==> config.mk <==
export PLATFORM = asap7
export DESIGN_NAME = delayed_reg_sync_sched
export DESIGN_NICKNAME = d
export VERILOG_FILES = /design/src/rtl/delayed_sync_pkg.sv /design/src/rtl/rr_arbiter.sv /design/src/rtl/delayed_reg_sync_sched.sv
export SDC_FILE = /design/constraint.sdc
export NUM_CORES = 1
export LEC_CHECK = 0
export BUFFER_PORTS_ARGS = -buffer_cell BUFx4_ASAP7_75t_R
export CORE_MARGIN = 3
export CORE_UTILIZATION = 40
export CORNER = WC
export CTS_CLUSTER_SIZE = 25
export DETAILED_ROUTE_END_ITERATION = 6
export PLACE_DENSITY = 0.62
export SYNTH_ARGS = -nofsm -noshare
export SYNTH_HDL_FRONTEND = slang
export SYNTH_SLANG_ARGS = --single-unit
==> constraint.sdc <==
# times in ps, capacitances in fF
create_clock -name clk -period 801 [get_ports clk]
set_clock_uncertainty 5 [all_clocks]
set_input_delay 0 -clock clk [delete_from_list [all_inputs] [get_ports clk]]
set_output_delay 0 -clock clk [all_outputs]
set_load 1 [all_outputs]
==> src/rtl/delayed_sync_pkg.sv <==
// Shared definitions for the delayed-register synchronisation scheduler:
// FSM state encoding and default sizing.
package delayed_sync_pkg;

  typedef enum logic [1:0] {
    ST_IDLE = 2'd0,
    ST_REQ  = 2'd1,
    ST_WAIT = 2'd2,
    ST_DONE = 2'd3
  } state_t;

  localparam int DEF_NUM_REGS       = 4;
  localparam int DEF_TIMEOUT_CYCLES = 1024;

endpackage : delayed_sync_pkg

==> src/rtl/rr_arbiter.sv <==
// Combinational round-robin arbiter: grants the first set request bit found
// searching upward from i_ptr+1 with wrap-around.
module rr_arbiter #(
  parameter int N  = 4,
  parameter int IW = $clog2(N)
) (
  input  logic [N-1:0]  i_req,
  input  logic [IW-1:0] i_ptr,
  output logic          o_grant_valid,
  output logic [IW-1:0] o_grant_idx
);

  // Each requester is ranked by its distance past the pointer; the smallest
  // distance wins, so the last granted index naturally gets lowest priority.
  always_comb begin
    int best_d;
    int d;
    // NOTE: every output and local gets a default before any conditional
    // assignment, otherwise synthesis infers a latch to hold the old value.
    o_grant_valid = 1'b0;
    o_grant_idx   = '0;
    best_d        = N;
    d             = 0;
    for (int j = 0; j < N; j++) begin
      if (i_req[j]) begin
        d = (j + N - 1 - int'(i_ptr)) % N;
        if (d < best_d) begin
          best_d        = d;
          o_grant_valid = 1'b1;
          o_grant_idx   = IW'(j);
        end
      end
    end
  end

endmodule : rr_arbiter

==> src/rtl/delayed_reg_sync_sched.sv <==
// Tracks MMIO writes to delayed registers and pushes them to the eFPGA fabric
// one at a time, round-robin, with acknowledge timeout and core write stall.
module delayed_reg_sync_sched
  import delayed_sync_pkg::*;
#(
  parameter int NUM_REGS       = DEF_NUM_REGS,
  parameter int IDX_W          = 2,
  parameter int TIMEOUT_CYCLES = DEF_TIMEOUT_CYCLES,
  parameter int CNT_W          = 11
) (
  input  logic                clk,
  input  logic                reset,
  input  logic                wenable,
  input  logic                isMMIO,
  input  logic                isdelayed,
  input  logic                instr_exed,
  input  logic [IDX_W-1:0]    wr_idx,
  output logic                cpu_stall,
  output logic                upd_req,
  output logic [IDX_W-1:0]    upd_idx,
  input  logic                delayed_valid,
  output logic                sync_valid,
  output logic [IDX_W-1:0]    sync_idx,
  output logic [NUM_REGS-1:0] pending,
  output logic                busy,
  output logic                timeout_err,
  output logic [IDX_W-1:0]    timeout_idx,
  input  logic                err_clr
);

  localparam int PAD_W = 1 << IDX_W;

  state_t               r_state;
  state_t               w_state_nxt;
  logic [NUM_REGS-1:0]  r_pending;
  logic [IDX_W-1:0]     r_ptr;
  logic [IDX_W-1:0]     r_upd_idx;
  logic [IDX_W-1:0]     r_timeout_idx;
  logic [CNT_W-1:0]     r_cnt;
  logic                 r_timeout_err;

  logic                 w_wr;
  logic                 w_idx_ok;
  logic                 w_stall;
  logic                 w_capture;
  logic                 w_done;
  logic                 w_timeout;
  logic                 w_grant_valid;
  logic [IDX_W-1:0]     w_grant_idx;
  logic [PAD_W-1:0]     w_pend_pad;
  logic [NUM_REGS-1:0]  w_set_mask;
  logic [NUM_REGS-1:0]  w_clr_mask;

  // Out-of-range indices read a zero pad bit, so they never stall or capture.
  assign w_pend_pad = PAD_W'(r_pending);
  assign w_wr       = wenable & isMMIO & isdelayed & instr_exed;
  assign w_idx_ok   = ({1'b0, wr_idx} < (IDX_W + 1)'(NUM_REGS));
  assign w_stall    = w_wr & w_idx_ok & w_pend_pad[wr_idx];
  assign w_capture  = w_wr & w_idx_ok & ~w_stall;
  assign w_done     = (r_state == ST_DONE);
  assign w_timeout  = (r_state == ST_WAIT) & ~delayed_valid &
                      (r_cnt == CNT_W'(TIMEOUT_CYCLES - 1));

  rr_arbiter #(
    .N  (NUM_REGS),
    .IW (IDX_W)
  ) u_arb (
    .i_req         (r_pending),
    .i_ptr         (r_ptr),
    .o_grant_valid (w_grant_valid),
    .o_grant_idx   (w_grant_idx)
  );

  always_comb begin
    w_set_mask = '0;
    w_clr_mask = '0;
    for (int i = 0; i < NUM_REGS; i++) begin
      if (w_capture && (wr_idx == IDX_W'(i)))
        w_set_mask[i] = 1'b1;
      if ((w_done || w_timeout) && (r_upd_idx == IDX_W'(i)))
        w_clr_mask[i] = 1'b1;
    end
  end

  always_comb begin
    w_state_nxt = r_state;
    unique case (r_state)
      ST_IDLE: if (w_grant_valid) w_state_nxt = ST_REQ;
      ST_REQ:  w_state_nxt = ST_WAIT;
      // Acknowledge is tested first so it beats a same-cycle timeout.
      ST_WAIT: begin
        if (delayed_valid)  w_state_nxt = ST_DONE;
        else if (w_timeout) w_state_nxt = ST_IDLE;
      end
      ST_DONE: w_state_nxt = ST_IDLE;
      default: w_state_nxt = ST_IDLE;
    endcase
  end

  // NOTE: sequential state uses non-blocking assignments so every register
  // samples pre-edge values regardless of statement order.
  always_ff @(posedge clk) begin
    if (reset) r_state <= ST_IDLE;
    else       r_state <= w_state_nxt;
  end

  always_ff @(posedge clk) begin
    if (reset) begin
      r_pending     <= '0;
      r_ptr         <= IDX_W'(NUM_REGS - 1);
      r_upd_idx     <= '0;
      r_cnt         <= '0;
      r_timeout_err <= 1'b0;
      r_timeout_idx <= '0;
    end else begin
      r_pending <= (r_pending | w_set_mask) & ~w_clr_mask;

      if ((r_state == ST_IDLE) && w_grant_valid) begin
        r_upd_idx <= w_grant_idx;
        r_ptr     <= w_grant_idx;
      end

      if (r_state == ST_REQ)       r_cnt <= '0;
      else if (r_state == ST_WAIT) r_cnt <= r_cnt + 1'b1;

      if (w_timeout) begin
        r_timeout_err <= 1'b1;
        r_timeout_idx <= r_upd_idx;
      end else if (err_clr) begin
        r_timeout_err <= 1'b0;
      end
    end
  end

  assign cpu_stall   = w_stall;
  assign upd_req     = (r_state == ST_REQ);
  assign upd_idx     = r_upd_idx;
  assign sync_valid  = w_done;
  assign sync_idx    = r_upd_idx;
  assign pending     = r_pending;
  assign busy        = (r_state != ST_IDLE);
  assign timeout_err = r_timeout_err;
  assign timeout_idx = r_timeout_idx;

endmodule : delayed_reg_sync_sched
==> results by group, run 1 <==
Die
  – Die Y: 12.92 µm
  – Core Area: 44.44 µm²
  – I/O pins: 25
  – Initial core utilization: 43.04%
  – Full die area: 166.8 µm²
  – FP Rows: 24
  – Die X: 12.92 µm

Worst setup path
  – Critical Path RT: 854 ps
  – Crit path cell chain: INVx1 -> OR3x1 -> XOR2x2 -> AND2x2
  – CP Launch Type: register
  – CP max-delay cell: DFFHQNx1
  – Critical Path Fanout Max: 10
  – Crit-path leading delay family: flip-flops
  – Count of buffer and inverter cells on the critical path: 1
  – Crit end category: register
  – CP arrival: 475 ps
  – Critical path class: reg2reg
  – CP peak stage delay: 144 ps

Routing
  – DR WL M3: 203 µm
  – Via/cell ratio: 6.282
  – DR WL M4: 17 µm
  – DRC: 0
  – Via count: 1426
  – Routed length per instance: 1.736 µm
  – Initial DRC count: 24
  – M2 WL: 144 µm
  – Total wire length: 394 µm
  – Antenna Nets Post-Route: 0
  – First-pass DRT Iterations: 4

CTS
  – CTS tree: done
  – Postcts setup bufs: 0
  – Longest Clk Path Bufs: 2
  – Clock slew at reported path FFs: 68 ps
  – Root buf cell: BUFx2
  – Clock sink count: 24
  – H-tree levels: 1
  – Num CTS Buffers: 3
  – Worst skew pair latency: 76 ps

Synth
  – Syn avg cell area: 0.1242 µm²
  – Post-synthesis net count: 164
  – Top cells by area, synth: DFFHQNx1 37%, OA21x2 8.0%, AND3x1 5.5%, INVx1 4.3%, OA211x2 4.3%
  – Yosys top cell area share: 36.59%
  – YS warnings: 1
  – Seq/Total Area, Yosys: 36.59%
  – Area leader, netlist: DFFHQNx1
  – Synth Instances: 154
  – #FFs+latches synth: 24
  – Library cells used by synthesis: 25
  – Mapped cell area: 19.13 µm²

Run status
  – Status: completed

Timing
  – Max Freq: 2.371 GHz
  – Unrepaired setup endpoints after global routing: false
  – Slew headroom: 56.11%
  – Max-slew violation count: 0
  – Worst Tran Pin Value: 140.5 ps
  – Crit share post-route: 52.65%
  – Minimum clock period: 421.7 ps
  – Setup TNS: 0 ps
  – Finish-stage setup viols: 0
  – Final Hold Fails: 0

Cells and area
  – Most frequent cells in the layout: 24 x BUFx4, 24 x DFFHQNx1, 19 x INVx1, 15 x OA21x2, 12 x AND3x1
  – Design area: 22.83 µm²
  – Final Util: 51.38%
  – Nets@finish: 190
  – Ratio of cells with drive above 1 in the final layout: 42.46%
  – Antenna cells: 0
  – Area grow syn2layout: 19.36%

Global routing
  – Vias in the first global route: 1336
  – Largest net degree at the start of global routing: 15
  – First-pass GRT wire length: 615 µm
  – GRT Overall Usage: 2.859%
  – GRT overflow: 0

Flow run
  – Max-Cap Viols: 0

Pwr
  – Design Power: 0.04702 mW
  – LEAKAGE: 334.8 nW
  – Pwr dens: 2059 nW/µm²
  – Worst VDD drop: 0.0004803 V

Placed design
  – Final estimated routing congestion in global placement: 0.5542
  – DP HPWL: 312.7 µm
  – Placed Area: 22.03 µm²
  – Number of port buffers: 24

Min path
  – HP Class: in2reg
==> path summary, 6_finish.rpt <==
kind                    from  endpoint  slack [ps]  cells after the start
setup / recovery  r_state[0]  r_cnt[3]         379                      4
hold / removal         reset  r_cnt[9]           2                      4
setup reg to reg  r_state[0]  r_cnt[3]         379                      4
hold reg to reg     r_cnt[5]  r_cnt[5]          95                      2
==> flip-flops by register name, summed over array words and instances (netlist names) <==
name         count
r_cnt           11
pending          4
r_ptr            2
r_state          2
sync_idx         2
timeout_idx      2
timeout_err      1
==> Yosys cell counts <==
| master | instances |
|---|---|
| AND2x2 | 8 |
| AND3x1 | 12 |
| AND4x1 | 3 |
| AO21x1 | 3 |
| AO221x1 | 3 |
| AO32x1 | 1 |
| AOI211x1 | 1 |
| AOI21x1 | 1 |
| AOI22x1 | 1 |
| BUFx2 | 7 |
| BUFx6f | 3 |
| DFFHQNx1 | 24 |
| INVx1 | 19 |
| NAND2x1 | 8 |
| NOR2x1 | 5 |
| NOR3x1 | 1 |
| OA211x2 | 7 |
| OA21x2 | 15 |
| OAI21x1 | 6 |
| OR2x2 | 7 |
| OR3x1 | 9 |
| OR4x1 | 3 |
| OR5x1 | 3 |
| XNOR2x2 | 1 |
| XOR2x2 | 3 |
==> worst min-delay path, cell delays in order <==
cell	delay, ps
BUFx2	19
BUFx4	34
NOR2x1	31
AND3x1	31
==> metrics by stage <==
step                      instances  hold WS [ps]  setup WS, ps
final                           227         1.660         379.3
after global placement          216         28.00         395.2
after detailed placement        216         28.19         392.0
after CTS                       226         1.463         381.4
after floorplan                 154        -13.68         397.9
after global routing            227         2.807         372.2
==> report_power, final <==
| group | internal [mW] | switching [mW] |
|---|---|---|
| sequential | 0.0284 | 0.000601 |
| combinational | 0.00293 | 0.00230 |
| clock | 0.00350 | 0.00899 |
| total | 0.0348 | 0.0119 |
==> metal layers <==
| metal | share of wire, % | track usage, % | vias to the layer above |
|---|---|---|---|
| M3 | 52 | 6.175 | 64 |
| M4 | 4.3 | 0.7413 | 25 |
| M5 | 7.1 | 1.483 | 0 |
| M1 | - | - | 580 |
| M6 | 0 | 0 | 0 |
| M2 | 37 | 5.391 | 757 |
| M7 | 0 | 0 | - |
==> cells by family (layout without fill, tap and decap cells) <==
family	after synthesis	after routing	synth area share, %
xor gates and xnor gates	4	4	3.354
buffers and inverters	29	54	9.299
DFF	24	24	36.59
and+or+nand+nor	59	59	28.28
AOI/OAI and AO/OA	38	38	22.48
==> cell type report <==
class / count / area [µm²]
fillers: 252 / 21.61
clock inverters: 1 / 0.07290
flip-flops and latches: 24 / 6.998
multi-input cells: 101 / 10.35
clock buffers: 3 / 0.2187
repair buffers: 31 / 2.960
inverters: 19 / 0.8311
well taps: 48 / 1.400
==> timing repair <==
action                    CTS  global route
hold buffers                6             1
resized for setup           0             0
hold endpoints to repair   12             2
Note: power is estimated with default switching activity, not from simulation.
==> run 2, diff against run 1 <==
- clock period: 801 -> 390 ps (I/O delays scaled with it)
==> results by group, run 2 (synthesis gave the netlist of run 1 again) <==
Run status
  – Status: completed (unchanged)

Worst setup path
  – Critical path class: reg2reg (unchanged)
  – Worst path most repeated cell: OR4x1
  – CP arrival: 447 ps (was 475 ps)
  – Critical Path Fanout Max: 7 (was 10)
  – Crit end category: register (unchanged)
  – Crit-path leading delay family: simple AND/OR/NAND/NOR gates (was flip-flops)
  – CP max-delay cell: OR4x1 (was DFFHQNx1)
  – CP peak stage delay: 95 ps (was 144 ps)
  – CP Launch Type: register (unchanged)
  – Critical Path RT: 464 ps (was 854 ps)
  – Crit path cell chain: OR3x1 -> OR4x1 -> OR4x1 -> OA211x2 (was INVx1 -> OR3x1 -> XOR2x2 -> AND2x2)
  – Count of buffer and inverter cells on the critical path: 0 (was 1)

Timing
  – Slew headroom: 56.65% (was 56.11%)
  – Crit share post-route: 95.67% (was 52.65%)
  – Setup TNS: 0 ps (unchanged)
  – Minimum clock period: 373.1 ps (was 421.7 ps)
  – Final Hold Fails: 0 (unchanged)
  – Post-route setup slack: 16.88 ps (was 379.3 ps)
  – Worst Tran Pin Value: 138.7 ps (was 140.5 ps)
  – Max-slew violation count: 0 (unchanged)
  – Final hold slack: 6.275 ps (was 1.660 ps)
  – Finish-stage setup viols: 0 (unchanged)
  – Unrepaired setup endpoints after global routing: false (unchanged)
  – Max Freq: 2.680 GHz (was 2.371 GHz)

CTS
  – Worst skew pair latency: 73 ps (was 76 ps)
  – # resized after CTS: 0 (unchanged)
  – Clock sink count: 24 (unchanged)
  – Hold_buf cts: 6 (unchanged)
  – Num CTS Buffers: 3 (unchanged)
  – Root buf cell: BUFx2 (unchanged)
  – CTS tree: done (unchanged)
  – Longest Clk Path Bufs: 2 (unchanged)
  – Clock slew at reported path FFs: 63 ps (was 68 ps)
  – Postcts setup bufs: 0 (unchanged)
  – H-tree levels: 1 (unchanged)

Cells and area
  – Register name with the most flops: r_cnt (unchanged)
  – Nets@finish: 198 (was 190)
  – Max reg flops: 11 (unchanged)
  – Antenna cells: 0 (unchanged)
  – Register Area: 6.998 µm² (unchanged)
  – Area grow syn2layout: 22.64% (was 19.36%)
  – Ratio of cells with drive above 1 in the final layout: 44.92% (was 42.46%)
  – Most frequent cells in the layout: 24 x BUFx4, 24 x DFFHQNx1, 19 x INVx1, 18 x BUFx2, 15 x OA21x2 (was 24 x BUFx4, 24 x DFFHQNx1, 19 x INVx1, 15 x OA21x2, 12 x AND3x1)
  – Final std cells w/o fill: 235 (was 227)
  – Design area: 23.46 µm² (was 22.83 µm²)
  – Filler cell count: 237 (was 252)
  – Multi-input gate area: 10.35 µm² (unchanged)

Global routing
  – Largest net degree at the start of global routing: 14 (was 15)
  – GRT Overall Usage: 3.020% (was 2.859%)
  – Vias in the first global route: 1371 (was 1336)
  – GRT overflow: 0 (unchanged)
  – First-pass GRT wire length: 648 µm (was 615 µm)

Die
  – FP Rows: 24 (unchanged)
  – Die X: 12.92 µm (unchanged)
  – Full die area: 166.8 µm² (unchanged)
  – Initial core utilization: 43.04% (unchanged)
  – Die Y: 12.92 µm (unchanged)
  – I/O pins: 25 (unchanged)
  – Core Area: 44.44 µm² (unchanged)

Placed design
  – Dpl ws: 17.98 ps (was 392.0 ps)
  – Number of port buffers: 24 (unchanged)
  – Final estimated routing congestion in global placement: 0.5685 (was 0.5542)
  – Placed cell count: 225 (was 216)
  – Placed Area: 22.69 µm² (was 22.03 µm²)
  – DP HPWL: 328.7 µm (was 312.7 µm)

Routing
  – Routed length per instance: 1.732 µm (was 1.736 µm)
  – Antenna Nets Post-Route: 0 (unchanged)
  – DRC: 0 (unchanged)
  – Total wire length: 407 µm (was 394 µm)
  – Via/cell ratio: 6.034 (was 6.282)
  – Via count: 1418 (was 1426)
  – Initial DRC count: 30 (was 24)
  – First-pass DRT Iterations: 3 (was 4)

Pwr
  – LEAKAGE: 348.3 nW (was 334.8 nW)
  – Pwr dens: 4157 nW/µm² (was 2059 nW/µm²)
  – Worst VDD drop: 0.001032 V (was 0.0004803 V)

Flow run
  – Max-Cap Viols: 0 (unchanged)

Min path
  – HP Class: in2reg (unchanged)
run 2: cell types whose count changed in the layout (fill, tap and decap cells not counted), sizes merged:
cell / previous run / this run
INV: 20 / 19
BUF: 34 / 43
run 2: cell type report:
type                            instances  share of cell area, %
Timing Repair Buffer                   39                  15.10
Multi-Input combinational cell        101                  44.13
Tap cell                               48                  5.966
Clock buffer                            4                  1.429
Sequential cell                        24                  29.83
Inverter                               19                  3.543
run 2: final timing paths:
kind,startpoint,end,slack (ps),cells past startpoint
max,r_cnt[5],timeout_idx[0],17,4
min,reset,r_cnt[6],6,4
max reg2reg,r_cnt[5],timeout_idx[0],17,4
min reg2reg,r_cnt[6],r_cnt[6],96,2
run 2: per-stage QoR:
stage / utilization (%) / power [mW]
floorplan: - / 0.06805
global placement: 51.05 / 0.07251
detailed placement: 51.05 / 0.07260
CTS: 52.79 / 0.09819
global route: 52.79 / 0.1002
finish: 52.79 / 0.09751
run 2: power by group:
part | switching [mW] | internal (mW) | leakage (nW)
combinational | 0.00533 | 0.00615 | 282
clock | 0.0169 | 0.00985 | 4.71
sequential | 0.000694 | 0.0582 | 62.0
run 2: layer usage:
metal	wire [µm]	track usage, %
M2	151	5.865
M3	203	6.139
M4	22	1.028
M5	29	1.629
M6	0	0
M7	0	0
run 2: worst register-to-register path, stage by stage, from the launching register on:
cell      delay [ps]
DFFHQNx1          92
OR3x1             66
OR4x1             95
OR4x1             67
OA211x2           55
==> run 3, diff against run 2 <==
- CORE_UTILIZATION: 40 -> 56
- PLACE_DENSITY: 0.62 -> 0.81
==> results by group, run 3 (synthesis gave the netlist of run 1 again) <==
Run status
  – Status: completed (unchanged)

Global routing
  – Vias in the first global route: 1327 (was 1371)
  – Largest net degree at the start of global routing: 15 (was 14)
  – GRT overflow: 0 (unchanged)
  – First-pass GRT wire length: 614 µm (was 648 µm)
  – GRT Overall Usage: 3.412% (was 3.020%)

Cells and area
  – Most frequent cells in the layout: 24 x BUFx4, 24 x DFFHQNx1, 19 x INVx1, 18 x BUFx2, 15 x OA21x2 (unchanged)
  – Ratio of cells with drive above 1 in the final layout: 45.21% (was 44.92%)
  – Register name with the most flops: r_cnt (unchanged)
  – Final Util: 74.77% (was 52.79%)
  – Max reg flops: 11 (unchanged)
  – Filler cell count: 170 (was 237)
  – Antenna cells: 0 (unchanged)
  – Design area: 23.33 µm² (was 23.46 µm²)
  – Nets@finish: 199 (was 198)
  – Area grow syn2layout: 21.95% (was 22.64%)

Die
  – Die X: 11.84 µm (was 12.92 µm)
  – Die Y: 11.84 µm (was 12.92 µm)
  – Core Area: 31.20 µm² (was 44.44 µm²)
  – I/O pins: 25 (unchanged)
  – Initial core utilization: 61.31% (was 43.04%)
  – FP Rows: 20 (was 24)
  – Full die area: 140.3 µm² (was 166.8 µm²)

Routing
  – DR WL M4: 37 µm (was 22 µm)
  – DRC: 0 (unchanged)
  – Total wire length: 394 µm (was 407 µm)
  – M2 WL: 144 µm (was 151 µm)
  – DR WL M3: 188 µm (was 203 µm)
  – First-pass DRT Iterations: 2 (was 3)
  – DR top layer: M5 (unchanged)
  – Antenna Nets Post-Route: 0 (unchanged)
  – Routed length per instance: 1.728 µm (was 1.732 µm)
  – Via/cell ratio: 6.404 (was 6.034)
  – Initial DRC count: 31 (was 30)
  – Via count: 1460 (was 1418)

Timing
  – Max-slew violation count: 0 (unchanged)
  – Unrepaired setup endpoints after global routing: false (unchanged)
  – Minimum clock period: 373.8 ps (was 373.1 ps)
  – Crit share post-route: 95.84% (was 95.67%)
  – Finish-stage setup viols: 0 (unchanged)
  – Max Freq: 2.675 GHz (was 2.680 GHz)
  – Final Hold Fails: 0 (unchanged)
  – Post-route setup slack: 16.23 ps (was 16.88 ps)
  – Slew headroom: 59.47% (was 56.65%)
  – Setup TNS: 0 ps (unchanged)
  – Worst Tran Pin Value: 129.7 ps (was 138.7 ps)

CTS
  – CTS tree: done (unchanged)
  – H-tree levels: 1 (unchanged)
  – Clock sink count: 24 (unchanged)
  – Postcts setup bufs: 0 (unchanged)
  – # resized after CTS: 0 (unchanged)
  – Clock slew at reported path FFs: 68 ps (was 63 ps)
  – Longest Clk Path Bufs: 2 (unchanged)
  – Worst skew pair latency: 75 ps (was 73 ps)
  – Hold_buf cts: 6 (unchanged)
  – Num CTS Buffers: 3 (unchanged)
  – Root buf cell: BUFx2 (unchanged)

Pwr
  – Clk network pwr share: 26.0% (was 27.5%)
  – Internal power: 0.07165 mW (was 0.07421 mW)
  – Psw: 0.02373 mW (was 0.02295 mW)
  – Flop pwr share: 61.6% (was 60.5%)
  – Logic pwr share: 12.3% (was 12.1%)
  – Design Power: 0.09573 mW (was 0.09751 mW)
  – LEAKAGE: 351.6 nW (was 348.3 nW)
  – Switching share of power: 24.79% (was 23.54%)
  – Worst VDD drop: 0.004008 V (was 0.001032 V)
  – Pwr dens: 4104 nW/µm² (was 4157 nW/µm²)

Worst setup path
  – CP peak stage delay: 95 ps (about the same)
  – Crit-path leading delay family: simple AND/OR/NAND/NOR gates (unchanged)
  – CP arrival: 423 ps (was 447 ps)
  – Crit path cell chain: OR3x1 -> BUFx2 -> OR5x1 -> XOR2x2 -> AND2x2 (was OR3x1 -> OR4x1 -> OR4x1 -> OA211x2)
  – Crit end category: register (unchanged)
  – Critical Path Fanout Max: 4 (was 7)
  – Count of buffer and inverter cells on the critical path: 1 (was 0)
  – Critical Path RT: 439 ps (was 464 ps)
  – CP Launch Type: register (unchanged)
  – CP max-delay cell: DFFHQNx1 (was OR4x1)
  – Critical path class: reg2reg (unchanged)

Placed design
  – Final estimated routing congestion in global placement: 0.4889 (was 0.5685)
  – DP HPWL: 324.3 µm (was 328.7 µm)
  – Number of port buffers: 24 (unchanged)
  – Placed Area: 22.53 µm² (was 22.69 µm²)
  – Dpl ws: 29.96 ps (was 17.98 ps)

Min path
  – HP Class: in2reg (unchanged)

Flow run
  – Max-Cap Viols: 0 (unchanged)
run 3: changes by cell type in the layout (fill, tap and decap cells not counted), sizes merged:
cell,change
INV,+1
run 3: power groups by stage:
stage               registers (mW)  logic (mW)  clock network, mW
floorplan                   0.0615     0.00651                  0
global placement            0.0614      0.0109                  0
detailed placement          0.0614      0.0111                  0
CTS                         0.0590      0.0118             0.0251
global route                0.0591      0.0124             0.0266
finish                      0.0590      0.0118             0.0249
run 3: worst paths after layout:
check        startpoint    endpoint  cells after the start  slack (ps)
max reg2reg    r_cnt[5]    r_cnt[7]                      5          16
min reg2reg   r_cnt[10]   r_cnt[10]                      2          96
max            r_cnt[5]    r_cnt[7]                      5          16
min           wr_idx[1]  pending[2]                      4           8
run 3: layer usage:
layer | vias up | track usage (%)
M3 | 75 | 6.898
M7 | - | 0
M6 | 0 | 0
M4 | 21 | 1.587
M1 | 598 | -
M2 | 766 | 6.921
M5 | 0 | 1.172
run 3: cell type report:
class	instances	area [µm²]	share of cell area, %
Clock buffer	3	0.2187	0.9375
Multi-Input combinational cell	101	10.35	44.38
Sequential cell	24	6.998	30.00
Clock inverter	1	0.07290	0.3125
Inverter	19	0.8311	3.563
Tap cell	40	1.166	5.000
Timing Repair Buffer	40	3.689	15.81
run 3: through the flow:
stage,hold slack [ps],instances
2_1_floorplan,-13.68,154
3_3_place_gp,27.37,217
3_5_place_dp,27.60,217
4_1_cts,0.2462,227
5_1_grt,3.048,228
6_report,7.817,228
run 3: tightest hold or removal path, stage by stage:
cell,delay (ps)
BUFx4,36
AND3x1,23
OA21x2,35
OA21x2,24
